[src/rtl/icache_pkg.sv]
// Shared types and AXI constants for the direct-mapped instruction cache.
package icache_pkg;

    typedef enum logic [2:0] {
        IDLE,
        LOOKUP,
        AR,
        R,
        RESP
    } state_e;

    localparam logic [1:0] AXI_BURST_INCR = 2'b01;
    localparam logic [2:0] AXI_SIZE_4B    = 3'b010;
    localparam logic [1:0] AXI_RESP_OKAY  = 2'b00;
    localparam logic [7:0] ICACHE_ARLEN   = 8'd3;

    // Memory beats arrive byte-reversed relative to the little-endian fetch word.
    function automatic logic [31:0] bswap32(input logic [31:0] x);
        return {x[7:0], x[15:8], x[23:16], x[31:24]};
    endfunction

endpackage

[src/rtl/icache_array.sv]
// Tag/valid/data storage: async read, per-word data write, per-line tag/valid write,
// single-cycle flash-clear of all valid bits.
module icache_array #(
    parameter int NSETS = 16,
    parameter int IW    = 4,
    parameter int TW    = 24
) (
    input  logic          clk_i,
    input  logic          rst_i,
    input  logic [IW-1:0] index_i,
    input  logic [1:0]    word_i,
    output logic [TW-1:0] tag_o,
    output logic          valid_o,
    output logic [31:0]   word_o,
    input  logic          word_we_i,
    input  logic [1:0]    wr_word_i,
    input  logic [31:0]   wr_data_i,
    input  logic          line_we_i,
    input  logic [TW-1:0] line_tag_i,
    input  logic          line_valid_i,
    input  logic          clear_i
);
    logic [31:0]      data_q [NSETS][4];
    logic [TW-1:0]    tag_q  [NSETS];
    logic [NSETS-1:0] valid_q;

    assign tag_o   = tag_q[index_i];
    assign valid_o = valid_q[index_i];
    assign word_o  = data_q[index_i][word_i];

    // Data and tags are deliberately left unreset; valid bits guard them.
    always_ff @(posedge clk_i) begin
        if (word_we_i) begin
            data_q[index_i][wr_word_i] <= wr_data_i;
        end
        if (line_we_i) begin
            tag_q[index_i] <= line_tag_i;
        end
    end

    always_ff @(posedge clk_i or posedge rst_i) begin
        if (rst_i) begin
            valid_q <= '0;
        end else if (clear_i) begin
            valid_q <= '0;
        end else if (line_we_i) begin
            valid_q[index_i] <= line_valid_i;
        end
    end

endmodule

[src/rtl/icache.sv]
// Direct-mapped read-only instruction cache; misses refill a 16-byte line with one
// 4-beat AXI4 INCR burst.
//   state  | meaning
//   IDLE   | ready for a fetch request
//   LOOKUP | tag compare on the latched address
//   AR     | read address presented, waiting for arready
//   R      | accepting refill beats
//   RESP   | response held until the IFU takes it
module icache
    import icache_pkg::*;
#(
    parameter int NSETS      = 16,
    parameter int LINE_WORDS = 4
) (
    input  logic        clk,
    input  logic        reset,
    input  logic        ifu_req_valid,
    output logic        ifu_req_ready,
    input  logic [31:0] ifu_req_addr,
    output logic        ifu_resp_valid,
    input  logic        ifu_resp_ready,
    output logic [31:0] ifu_resp_inst,
    output logic        ifu_resp_err,
    input  logic        flush,
    output logic        io_master_arvalid,
    input  logic        io_master_arready,
    output logic [31:0] io_master_araddr,
    output logic [3:0]  io_master_arid,
    output logic [7:0]  io_master_arlen,
    output logic [2:0]  io_master_arsize,
    output logic [1:0]  io_master_arburst,
    input  logic        io_master_rvalid,
    output logic        io_master_rready,
    input  logic [31:0] io_master_rdata,
    input  logic [1:0]  io_master_rresp,
    input  logic        io_master_rlast,
    input  logic [3:0]  io_master_rid,
    output logic [31:0] perf_hit,
    output logic [31:0] perf_miss
);
    localparam int IW = $clog2(NSETS);
    localparam int TW = 32 - 4 - IW;

    generate
        if (LINE_WORDS != 4) begin : g_bad_line_words
            $error("icache: LINE_WORDS must be 4");
        end
        if (NSETS < 2 || (NSETS & (NSETS - 1)) != 0) begin : g_bad_nsets
            $error("icache: NSETS must be a power of two, at least 2");
        end
    endgenerate

    state_e      state_q;
    logic [31:2] addr_q;
    logic [1:0]  beat_q;
    logic        err_q;
    logic        flush_pending_q;
    logic        arvalid_q;
    logic        resp_valid_q;
    logic [31:0] resp_inst_q;
    logic        resp_err_q;
    logic [31:0] perf_hit_q;
    logic [31:0] perf_miss_q;

    logic [IW-1:0] index;
    logic [1:0]    offset;
    logic [TW-1:0] tag;
    logic [TW-1:0] arr_tag;
    logic          arr_valid;
    logic [31:0]   arr_word;
    logic          hit;
    logic          beat_accept;
    logic          last_beat;
    logic          beat_err;
    logic          clear_valid;
    logic          unused_ok;

    assign index  = addr_q[4 +: IW];
    assign offset = addr_q[3:2];
    assign tag    = addr_q[31 -: TW];
    assign hit    = arr_valid && (arr_tag == tag);

    assign beat_accept = (state_q == R) && io_master_rvalid;
    assign last_beat   = io_master_rlast || (beat_q == 2'd3);
    assign beat_err    = err_q || (io_master_rresp != AXI_RESP_OKAY)
                       || (io_master_rlast != (beat_q == 2'd3));

    // Deferred flush lands on the RESP->IDLE edge, when no line write is in progress.
    assign clear_valid = (flush && (state_q == IDLE || state_q == LOOKUP))
                       || (state_q == RESP && ifu_resp_ready && (flush_pending_q || flush));

    icache_array #(
        .NSETS(NSETS),
        .IW   (IW),
        .TW   (TW)
    ) u_array (
        .clk_i       (clk),
        .rst_i       (reset),
        .index_i     (index),
        .word_i      (offset),
        .tag_o       (arr_tag),
        .valid_o     (arr_valid),
        .word_o      (arr_word),
        .word_we_i   (beat_accept),
        .wr_word_i   (beat_q),
        .wr_data_i   (bswap32(io_master_rdata)),
        .line_we_i   (beat_accept && last_beat),
        .line_tag_i  (tag),
        .line_valid_i(!beat_err && !flush_pending_q && !flush),
        .clear_i     (clear_valid)
    );

    always_ff @(posedge clk or posedge reset) begin
        if (reset) begin
            state_q         <= IDLE;
            addr_q          <= '0;
            beat_q          <= '0;
            err_q           <= 1'b0;
            flush_pending_q <= 1'b0;
            arvalid_q       <= 1'b0;
            resp_valid_q    <= 1'b0;
            resp_inst_q     <= '0;
            resp_err_q      <= 1'b0;
            perf_hit_q      <= '0;
            perf_miss_q     <= '0;
        end else begin
            unique case (state_q)
                IDLE: begin
                    if (ifu_req_valid) begin
                        addr_q  <= ifu_req_addr[31:2];
                        state_q <= LOOKUP;
                    end
                end
                LOOKUP: begin
                    if (hit) begin
                        resp_inst_q  <= arr_word;
                        resp_err_q   <= 1'b0;
                        resp_valid_q <= 1'b1;
                        perf_hit_q   <= perf_hit_q + 32'd1;
                        state_q      <= RESP;
                    end else begin
                        perf_miss_q <= perf_miss_q + 32'd1;
                        beat_q      <= '0;
                        err_q       <= 1'b0;
                        arvalid_q   <= 1'b1;
                        state_q     <= AR;
                    end
                end
                AR: begin
                    if (flush) flush_pending_q <= 1'b1;
                    if (io_master_arready) begin
                        arvalid_q <= 1'b0;
                        state_q   <= R;
                    end
                end
                R: begin
                    if (flush) flush_pending_q <= 1'b1;
                    if (io_master_rvalid) begin
                        beat_q <= beat_q + 2'd1;
                        err_q  <= beat_err;
                        if (beat_q == offset) resp_inst_q <= bswap32(io_master_rdata);
                        if (last_beat) begin
                            resp_valid_q <= 1'b1;
                            resp_err_q   <= beat_err;
                            if (beat_err) resp_inst_q <= '0;
                            state_q <= RESP;
                        end
                    end
                end
                RESP: begin
                    if (ifu_resp_ready) begin
                        resp_valid_q    <= 1'b0;
                        flush_pending_q <= 1'b0;
                        state_q         <= IDLE;
                    end else if (flush) begin
                        flush_pending_q <= 1'b1;
                    end
                end
                default: state_q <= IDLE;
            endcase
        end
    end

    assign ifu_req_ready     = (state_q == IDLE);
    assign io_master_rready  = (state_q == R);
    assign ifu_resp_valid    = resp_valid_q;
    assign ifu_resp_inst     = resp_inst_q;
    assign ifu_resp_err      = resp_err_q;
    assign io_master_arvalid = arvalid_q;
    assign io_master_araddr  = {addr_q[31:4], 4'b0000};
    assign io_master_arid    = 4'd0;
    assign io_master_arlen   = ICACHE_ARLEN;
    assign io_master_arsize  = AXI_SIZE_4B;
    assign io_master_arburst = AXI_BURST_INCR;
    assign perf_hit          = perf_hit_q;
    assign perf_miss         = perf_miss_q;

    assign unused_ok = ^{ifu_req_addr[1:0], io_master_rid};

endmodule
[config.mk]
export PLATFORM = asap7
export DESIGN_NAME = icache
export DESIGN_NICKNAME = d
export VERILOG_FILES = /design/src/rtl/icache_pkg.sv /design/src/rtl/icache_array.sv /design/src/rtl/icache.sv
export SDC_FILE = /design/constraint.sdc
export NUM_CORES = 2
export LEC_CHECK = 0
export BUFFER_PORTS_ARGS = -buffer_cell BUFx2_ASAP7_75t_R
export CORE_UTILIZATION = 25
export CORNER = BC
export DETAILED_ROUTE_END_ITERATION = 7
export PLACE_DENSITY_LB_ADDON = 0.05
export SYNTH_ARGS = -nofsm -noshare
export SYNTH_HDL_FRONTEND = slang
export SYNTH_HIERARCHICAL = 1
export SYNTH_MINIMUM_KEEP_SIZE = 0
export SYNTH_SLANG_ARGS = --single-unit
[constraint.sdc]
# times in ps, capacitances in fF
create_clock -name clk -period 500 [get_ports clk]
set_input_delay 75 -clock clk [delete_from_list [all_inputs] [get_ports clk]]
set_output_delay 75 -clock clk [all_outputs]
set_load 5 [all_outputs]
After elaboration in Yosys (flattened, before gate mapping)
Memory sizes are Yosys's and may differ from the RTL's.
Index checks and enable logic that the tools add are counted.
{"block": "totals", "ram_bits": 2432, "elab_cells": 126, "n_memories": 2, "ff_bits": 152, "out_inout_bits": 150, "in_bits": 78}
{"block": "classes", "mux": 50, "reduce_logical": 36, "n_lt_le_gt_ge": 5, "n_eq_ne": 15, "n_addsub": 3, "bitwise": 3}
{"name": "u_array.data_q", "words": 16, "width": 128, "rd": 1, "rd_clocked_by_memory_dff": 0, "write_ports": 1, "line_no": "icache_array.sv:23", "source": "logic [31:0] data_q [NSETS][4];"}
{"name": "u_array.tag_q", "words": 16, "width": 24, "rd": 1, "rd_clocked_by_memory_dff": 0, "write_ports": 1, "line_no": "icache_array.sv:24", "source": "logic [TW-1:0] tag_q [NSETS];"}
{"cell": "$mux 32", "count": 8}
{"cell": "$mux 128", "count": 1}
{"cell": "$add 32x1->32 const B", "count": 2}
{"cell": "$bmux 32 s2", "count": 1}
{"cell": "$demux 32 s2", "count": 1}
{"cell": "$pmux 32 s2", "count": 1}
{"cell": "$mux 16", "count": 2}
{"cell": "$eq 24x24->1", "count": 1}
{"cell": "$mux 1", "count": 18}
{"cell": "$mux 3", "count": 6}
{"cell": "$bwmux 16", "count": 1}
{"cell": "$pmux 3 s5", "count": 1}
{"cell": "$ne 2x2->1 const B", "count": 6}
{"cell": "$logic_and 1x1->1", "count": 10}
{"cell": "$reduce_and 5->1", "count": 2}
{"cell": "$reduce_bool 2->1", "count": 5}
{"cell": "$reduce_and 3->1", "count": 3}
{"cell": "$pmux 1 s2", "count": 4}
{"cell": "$eq 3x2->1 const B", "count": 2}
{"cell": "$ge 3x3->1 const B", "count": 2}
{"cell": "$logic_or 1x1->1", "count": 6}
{"cell": "$not 2->3", "count": 2}
{"cell": "$reduce_and 2->1", "count": 3}
{"cell": "$lt 4x5->1 const B", "count": 1}
{"cell": "other kinds (20)", "count": 23}

Logic depth before layout (Yosys ltp)
{"block": "logic_depth", "word_depth": 9, "depth_mapped": 18, "depth_no_buf": 12}

Hierarchy
Netlist, hierarchy kept.
{"module": "icache_array", "cells_each": 12787, "n_inst": 1, "seq_area_each_um2": 715.236, "area_each_um2": 1628.761}
{"module": "icache", "cells_each": 780, "n_inst": 1, "seq_area_each_um2": 51.555, "area_each_um2": 111.347}

Worst setup path before layout
No wires, ideal clock.
{"block": "synth_timing", "path_type": "reg2reg", "start": "reg addr_q[5] in the netlist's numbering", "end": "reg perf_hit_q[31], in the netlist perf_hit[31]", "path_slack_ps": 87.0, "t_arrival_ps": 398.3, "period_less_slack_ps": 413.0, "stages_incl_launch_ff": 18, "setup_time_ps": 14.7, "required_time_ps": 485.3, "path_buffers": 6, "path_cell_list": "DFFASRHQNx1 > INVx1 > BUFx6f > BUFx6f > BUFx3 > BUFx3 > BUFx2 > OA211x2 > AO21x1 > AO21x1 > AO21x1 > XNOR2x1 > AO221x1 > OR5x1 > OR4x1 > BUFx3 > OR4x1 > XNOR2x2"}
{"block": "synth_between", "elab_chain_len": 4, "elab_cells_between_ends": 6, "cone_classes": "1 x eq/ne; 2 x mux; 2 x reduce/logical; 1 x memory"}
{"element": "start: declaration", "line_no": "icache.sv:54", "source": "logic [31:2] addr_q;"}
{"element": "start signal: assignment", "line_no": "icache.sv:130", "source": "addr_q <= ifu_req_addr[31:2];"}
{"element": "$mem_v2 16x24"}
{"element": "via arr_tag[22]", "line_no": "icache.sv:68", "source": "logic [TW-1:0] arr_tag;"}
{"element": "$eq 24x24->1", "line_no": "icache.sv:81", "source": "assign hit = arr_valid && (arr_tag == tag);"}
{"element": "$logic_and 1x1->1", "line_no": "icache.sv:81"}
{"element": "$reduce_and 2->1 (no source line)"}
{"element": "end signal: assignment", "line_no": "icache.sv:139", "source": "perf_hit_q <= perf_hit_q + 32'd1;"}
{"element": "end: declaration", "line_no": "icache.sv:62", "source": "logic [31:0] perf_hit_q;"}
The timed path passes the listed nets, and every way through them passes these cells. The select of a mux whose other input is x is not followed.
A chain may end at the register's enable or synchronous reset.

Final worst setup path
{"block": "layout_timing", "start": "reg addr_q[5] in the netlist's numbering", "end": "reg resp_inst_q[24], in the netlist ifu_resp_inst[24]"}
{"block": "layout_between", "elab_chain_len": 6, "elab_cells_between_ends": 13, "cone_classes": "2 x eq/ne; 7 x mux; 2 x reduce/logical; 2 x memory"}
{"element": "$mem_v2 16x128"}
{"element": "$bmux 32 s2", "line_no": "icache_array.sv:29", "source": "assign word_o = data_q[index_i][word_i];"}
{"element": "$mux 32 (not written as such) (2 in a row)", "line_no": "icache_array.sv:29"}
{"element": "via arr_word[24]", "line_no": "icache.sv:70", "source": "logic [31:0] arr_word;"}
{"element": "$mux 32", "line_no": "icache.sv:135", "source": "if (hit) begin"}
{"element": "$pmux 32 s2", "line_no": "icache.sv:127", "source": "unique case (state_q)"}
{"element": "end signal: assignment", "line_no": "icache.sv:136", "source": "resp_inst_q <= arr_word;"}
{"element": "end signal: assignment", "line_no": "icache.sv:161", "source": "if (beat_q == offset) resp_inst_q <= bswap32(io_master_rdata);"}
{"element": "end: declaration", "line_no": "icache.sv:60", "source": "logic [31:0] resp_inst_q;"}
The timed path passes the listed nets, and every way through them passes these cells. The select of a mux whose other input is x is not followed.

==> results_tabular.tex <==
\begin{tabular}{lr}
\hline
Metric & Value \\
\hline
\multicolumn{2}{l}{\textbf{Route}} \\
WL per Instance & roughly 4 um \\
Antenna Nets Post-Route & 0 \\
Vias & roughly 120k \\
First-pass DRT Iterations & 5 \\
Drt first-iter violations & roughly 2600 \\
DRC violations left & 0 \\
Mean number of vias per cell & 8.07 \\
Final wirelength & about 58 mm \\
\multicolumn{2}{l}{\textbf{Clock network}} \\
Buffer depth of the longest clock path & 4 \\
Insertion delay to the later sink of the worst-skew pair & approximately 110 ps \\
CTS buffer count & 159 \\
CTS tree & built \\
Number of levels the H-tree was split into & 4 \\
\# clock sinks & 2584 \\
Root buffer cell & BUFx16f \\
Clk slew on worst S/H paths & 14 ps \\
\multicolumn{2}{l}{\textbf{Synth}} \\
Avg Synthesized Cell Area & around 0.13 sq um \\
Number of synthesized register bits & about 2600 \\
Async set-reset flop share out of synthesis & just under 6\% \\
Top area cells in the synthesized netlist & DFFHQNx1 41\%, AO21x1 16\%, NOR2x1 12\% \\
Count of synthesis-stage warnings from yosys & 33 \\
Mapped Area & roughly 1700 sq um \\
Synth top area share & roughly two fifths \\
Cell taking the most area after synthesis & DFFHQNx1 \\
Cell count after synthesis & between 10000 and 15000 \\
Post-synthesis sequential area ratio & around 44\% \\
Dominant synthesized flop cell & DFFHQNx1 \\
Count of distinct cell types in the synthesized netlist & between 40 and 50 \\
\multicolumn{2}{l}{\textbf{Worst setup path}} \\
Endpoint type of the worst setup path & register \\
Required time at the endpoint of the critical path & just under 600 ps \\
FF-to-FF path depth & 13 \\
CP max stage cell & DFFASRHQNx1 \\
CP max stage delay & between 40 and 50 ps \\
Largest fanout on the critical path & 65 \\
Setup CP Type & register to register \\
Arrival time worst endpoint & $\sim$590 ps \\
Worst setup slack for register-to-register paths & -4 ps \\
Type of element launching the critical path & register \\
Ordered cell list for the critical path & INVx4 > BUFx3 > BUFx6f > BUFx4f > BUFx6f > AND2x4 > AO21x1 > OAI22x1 > OA21x2 > OA22x2 > AO21x1 > AO22x1 > AO22x1 \\
Top cell family by delay on the critical path & buffers and inverters \\
Origin of the critical flop-to-flop path & addr\_q[5]\$\_DFFE\_PP0P\_ \\
R2r endpoint & ifu\_resp\_inst[24]\$\_DFFE\_PP0P\_ \\
Buffers \& Inverters on Critical Path & 5 \\
\multicolumn{2}{l}{\textbf{Global routing}} \\
Vias in the first global route & 104000 \\
Total routing resource utilization after global routing & under 10\% \\
Grt M4 use & under 10\% \\
Wire length of the first global-routing pass & between 70 and 80 mm \\
Overflow left after global routing & 0 \\
GR peak layer & M2 \\
GR M3 Demand/Resource & between 10\% and 20\% \\
GR Util M2 & about 22\% \\
Pin count of the biggest net entering global routing & roughly 110 \\
\multicolumn{2}{l}{\textbf{Cells and area}} \\
Antenna diodes & 0 \\
Most common library cell in the layout ignoring fill and taps & AO21x1 \\
Commonest cells after routing, fill and taps aside & 3089 x AO21x1, 2432 x DFFHQNx1, 2424 x NOR2x1 \\
Finished Core Util & roughly 27\% \\
Signed area change from the synthesized netlist to the final layout & 6.81\% \\
Fill cells & between 30000 and 40000 \\
Sequential standard cell area & 767 sq um \\
Fraction of final layout cells sized beyond drive strength 1 & 22.8\% \\
Area of the multi-input gates & 828 sq um \\
Nets@finish & $\sim$14000 \\
\multicolumn{2}{l}{\textbf{Place}} \\
GPL Wtd Cong & 0.559 \\
Post-DP HPWL & around 37 mm \\
DP Worst Slack & $\sim$14 ps \\
Number of port buffers & 200 \\
\multicolumn{2}{l}{\textbf{Timing}} \\
Final setup margin & -3.72 ps \\
Transition at the pin with the smallest max-transition slack & around 300 ps \\
Total of endpoints with negative setup slack in the final report & 4 \\
Final max-slew violation count & 0 \\
Summed negative setup slack over all endpoints & -9.77 ps \\
Worst setup skew after layout & around 13 ps \\
Worst slew margin relative to its limit & between 8 and 9\% \\
Final hold viol count & 0 \\
Final period utilization & 101\% \\
Timing-limited maximum frequency & a little under 2 GHz \\
Time the worst path needs with I/O delays and setup & approximately 500 ps \\
Worst hold margin & around 19 ps \\
\multicolumn{2}{l}{\textbf{Die}} \\
Horizontal die dimension & 85.4 um \\
Effective utilization at floorplan & $\sim$25\% \\
Site row count & 308 \\
Die Height & roughly 85 um \\
Core area & between 6000 and 7000 sq um \\
Full die area & 7300 sq um \\
Number of top-level design ports & between 200 and 250 \\
\multicolumn{2}{l}{\textbf{Power}} \\
Pwr dens & approximately 18000 nW/um\^{}2 \\
Leak Pwr & between 1000 and 1500 nW \\
Max rail drop VDD & around 6600 uV \\
\multicolumn{2}{l}{\textbf{Worst hold path}} \\
End of the worst hold path & u\_array/data\_q[2][119]\$\_DFFE\_PP\_ \\
Hold depth & 2 \\
Startpoint of the tightest hold check path & io\_master\_rdata[15] \\
Worst hold-check path type & primary input to register \\
\multicolumn{2}{l}{\textbf{Status}} \\
Violations in the final reports & setup timing \\
Run status & finished, violations left \\
\multicolumn{2}{l}{\textbf{Run}} \\
Max cap viols & 0 \\
\hline
\end{tabular}
[state kept, by name (all words and copies together), names as in the netlist, 2 cells and up]
| name | flops |
|---|---|
| addr_q | 30 |
| state_q | 3 |
| ifu_resp_inst | 32 |
| perf_miss | 32 |
| u_array/valid_q | 16 |
| beat_q | 2 |
| u_array/tag_q | 384 |
| perf_hit | 32 |
| u_array/data_q | 2048 |
[power by group]
group	switching [W]	total [W]	leakage [nW]	internal, W
clock	0.00310	0.00826	90.2	0.00516
sequential	0.00119	0.0118	324	0.0107
combinational	0.00693	0.0132	797	0.00623
total	0.0112	0.0333	1210	0.0220
[worst max-delay path by stage]
| stage | start | end | slack (ps) | depth (start not counted) |
|---|---|---|---|---|
| floorplan | addr_q[5]$_DFFE_PP0P_ | perf_hit[31]$_DFFE_PP0P_ | 87 | 17 |
| global placement | addr_q[5]$_DFFE_PP0P_ | ifu_resp_inst[23]$_DFFE_PP0P_ | 13 | 16 |
| detailed placement | addr_q[5]$_DFFE_PP0P_ | ifu_resp_inst[22]$_DFFE_PP0P_ | 14 | 15 |
| CTS | addr_q[5]$_DFFE_PP0P_ | ifu_resp_inst[22]$_DFFE_PP0P_ | 4 | 16 |
| global route | addr_q[5]$_DFFE_PP0P_ | ifu_resp_inst[16]$_DFFE_PP0P_ | -19 | 16 |
| finish | addr_q[5]$_DFFE_PP0P_ | ifu_resp_inst[24]$_DFFE_PP0P_ | -4 | 13 |
[final cells by class]
| class | instances | area share, % |
|---|---|---|
| sequential | 2584 | 41.3 |
| inverter | 867 | 2.08 |
| timing repair buffer | 1006 | 5.15 |
| clock buffer | 265 | 4.68 |
| clock inverter | 20 | 0.171 |
| tap | 1081 | 1.70 |
| multi-input combinational | 8750 | 44.6 |
| tie | 173 | 0.407 |
[cells by family after synthesis]
group / after synthesis / synth area share [%]
AOI/OAI and AO/OA: 4541 / 25.8
xor gates and xnor gates: 74 / 0.695
buffers and inverters: 2230 / 8.44
DFF: 2584 / 44.1
other: 3 / 0.00754
and+or+nand+nor: 4135 / 21.0
[metal layers]
| layer | vias up | wire length [um] | part of all wire, % |
|---|---|---|---|
| M2 | 69400 | 25600 | 44 |
| M6 | 0 | 0 | 0 |
| M3 | 4470 | 28500 | 49 |
| M5 | 0 | 933 | 1.6 |
| M7 | - | 0 | 0 |
| M1 | 44700 | - | - |
| M4 | 406 | 2830 | 4.9 |
[metrics by stage]
stage / std cells / instance area, sq um / total power, W
final: 14700 / 1860 / 0.0333
after global routing: 14700 / 1860 / 0.0344
after CTS: 14700 / 1860 / 0.0335
after detailed placement: 14200 / 1750 / 0.0252
after global placement: 14200 / 1750 / 0.0252
after floorplan: 13700 / 1750 / 0.0227
[synthesized netlist by cell type (all sizes together) (3+ instances only)]
master / n
AO21: 3089
AND4: 31
OAI22: 258
OA22: 34
OR3: 80
XNOR2: 74
AOI21: 3
OA21: 314
OAI21: 30
AO221: 3
AND3: 120
DFFASRHQN: 152
NOR2: 2424
AOI22: 3
BUF: 1363
OR4: 157
AND5: 4
DFFHQN: 2432
OA211: 703
INV: 867
OR5: 17
OA221: 32
AO22: 67
OR2: 31
NAND2: 715
AND2: 552
[worst register-to-register path, delay by kind of cell (launching register included)]
family                 cells  stage delay, ps
AOI/OAI and AO/OA          7             133
and+or+nand+nor            1             138
buffers and inverters      5             167
DFF                        1              48
[timing repair]
action / 4_1_cts / 5_1_grt
hold endpoints to repair: 337 / 0
setup buffers: 0 / 9
resized for setup: 0 / 37
hold buffers: 211 / 0
setup endpoints to repair: 0 / 36
(Power assumes the default switching activity.)
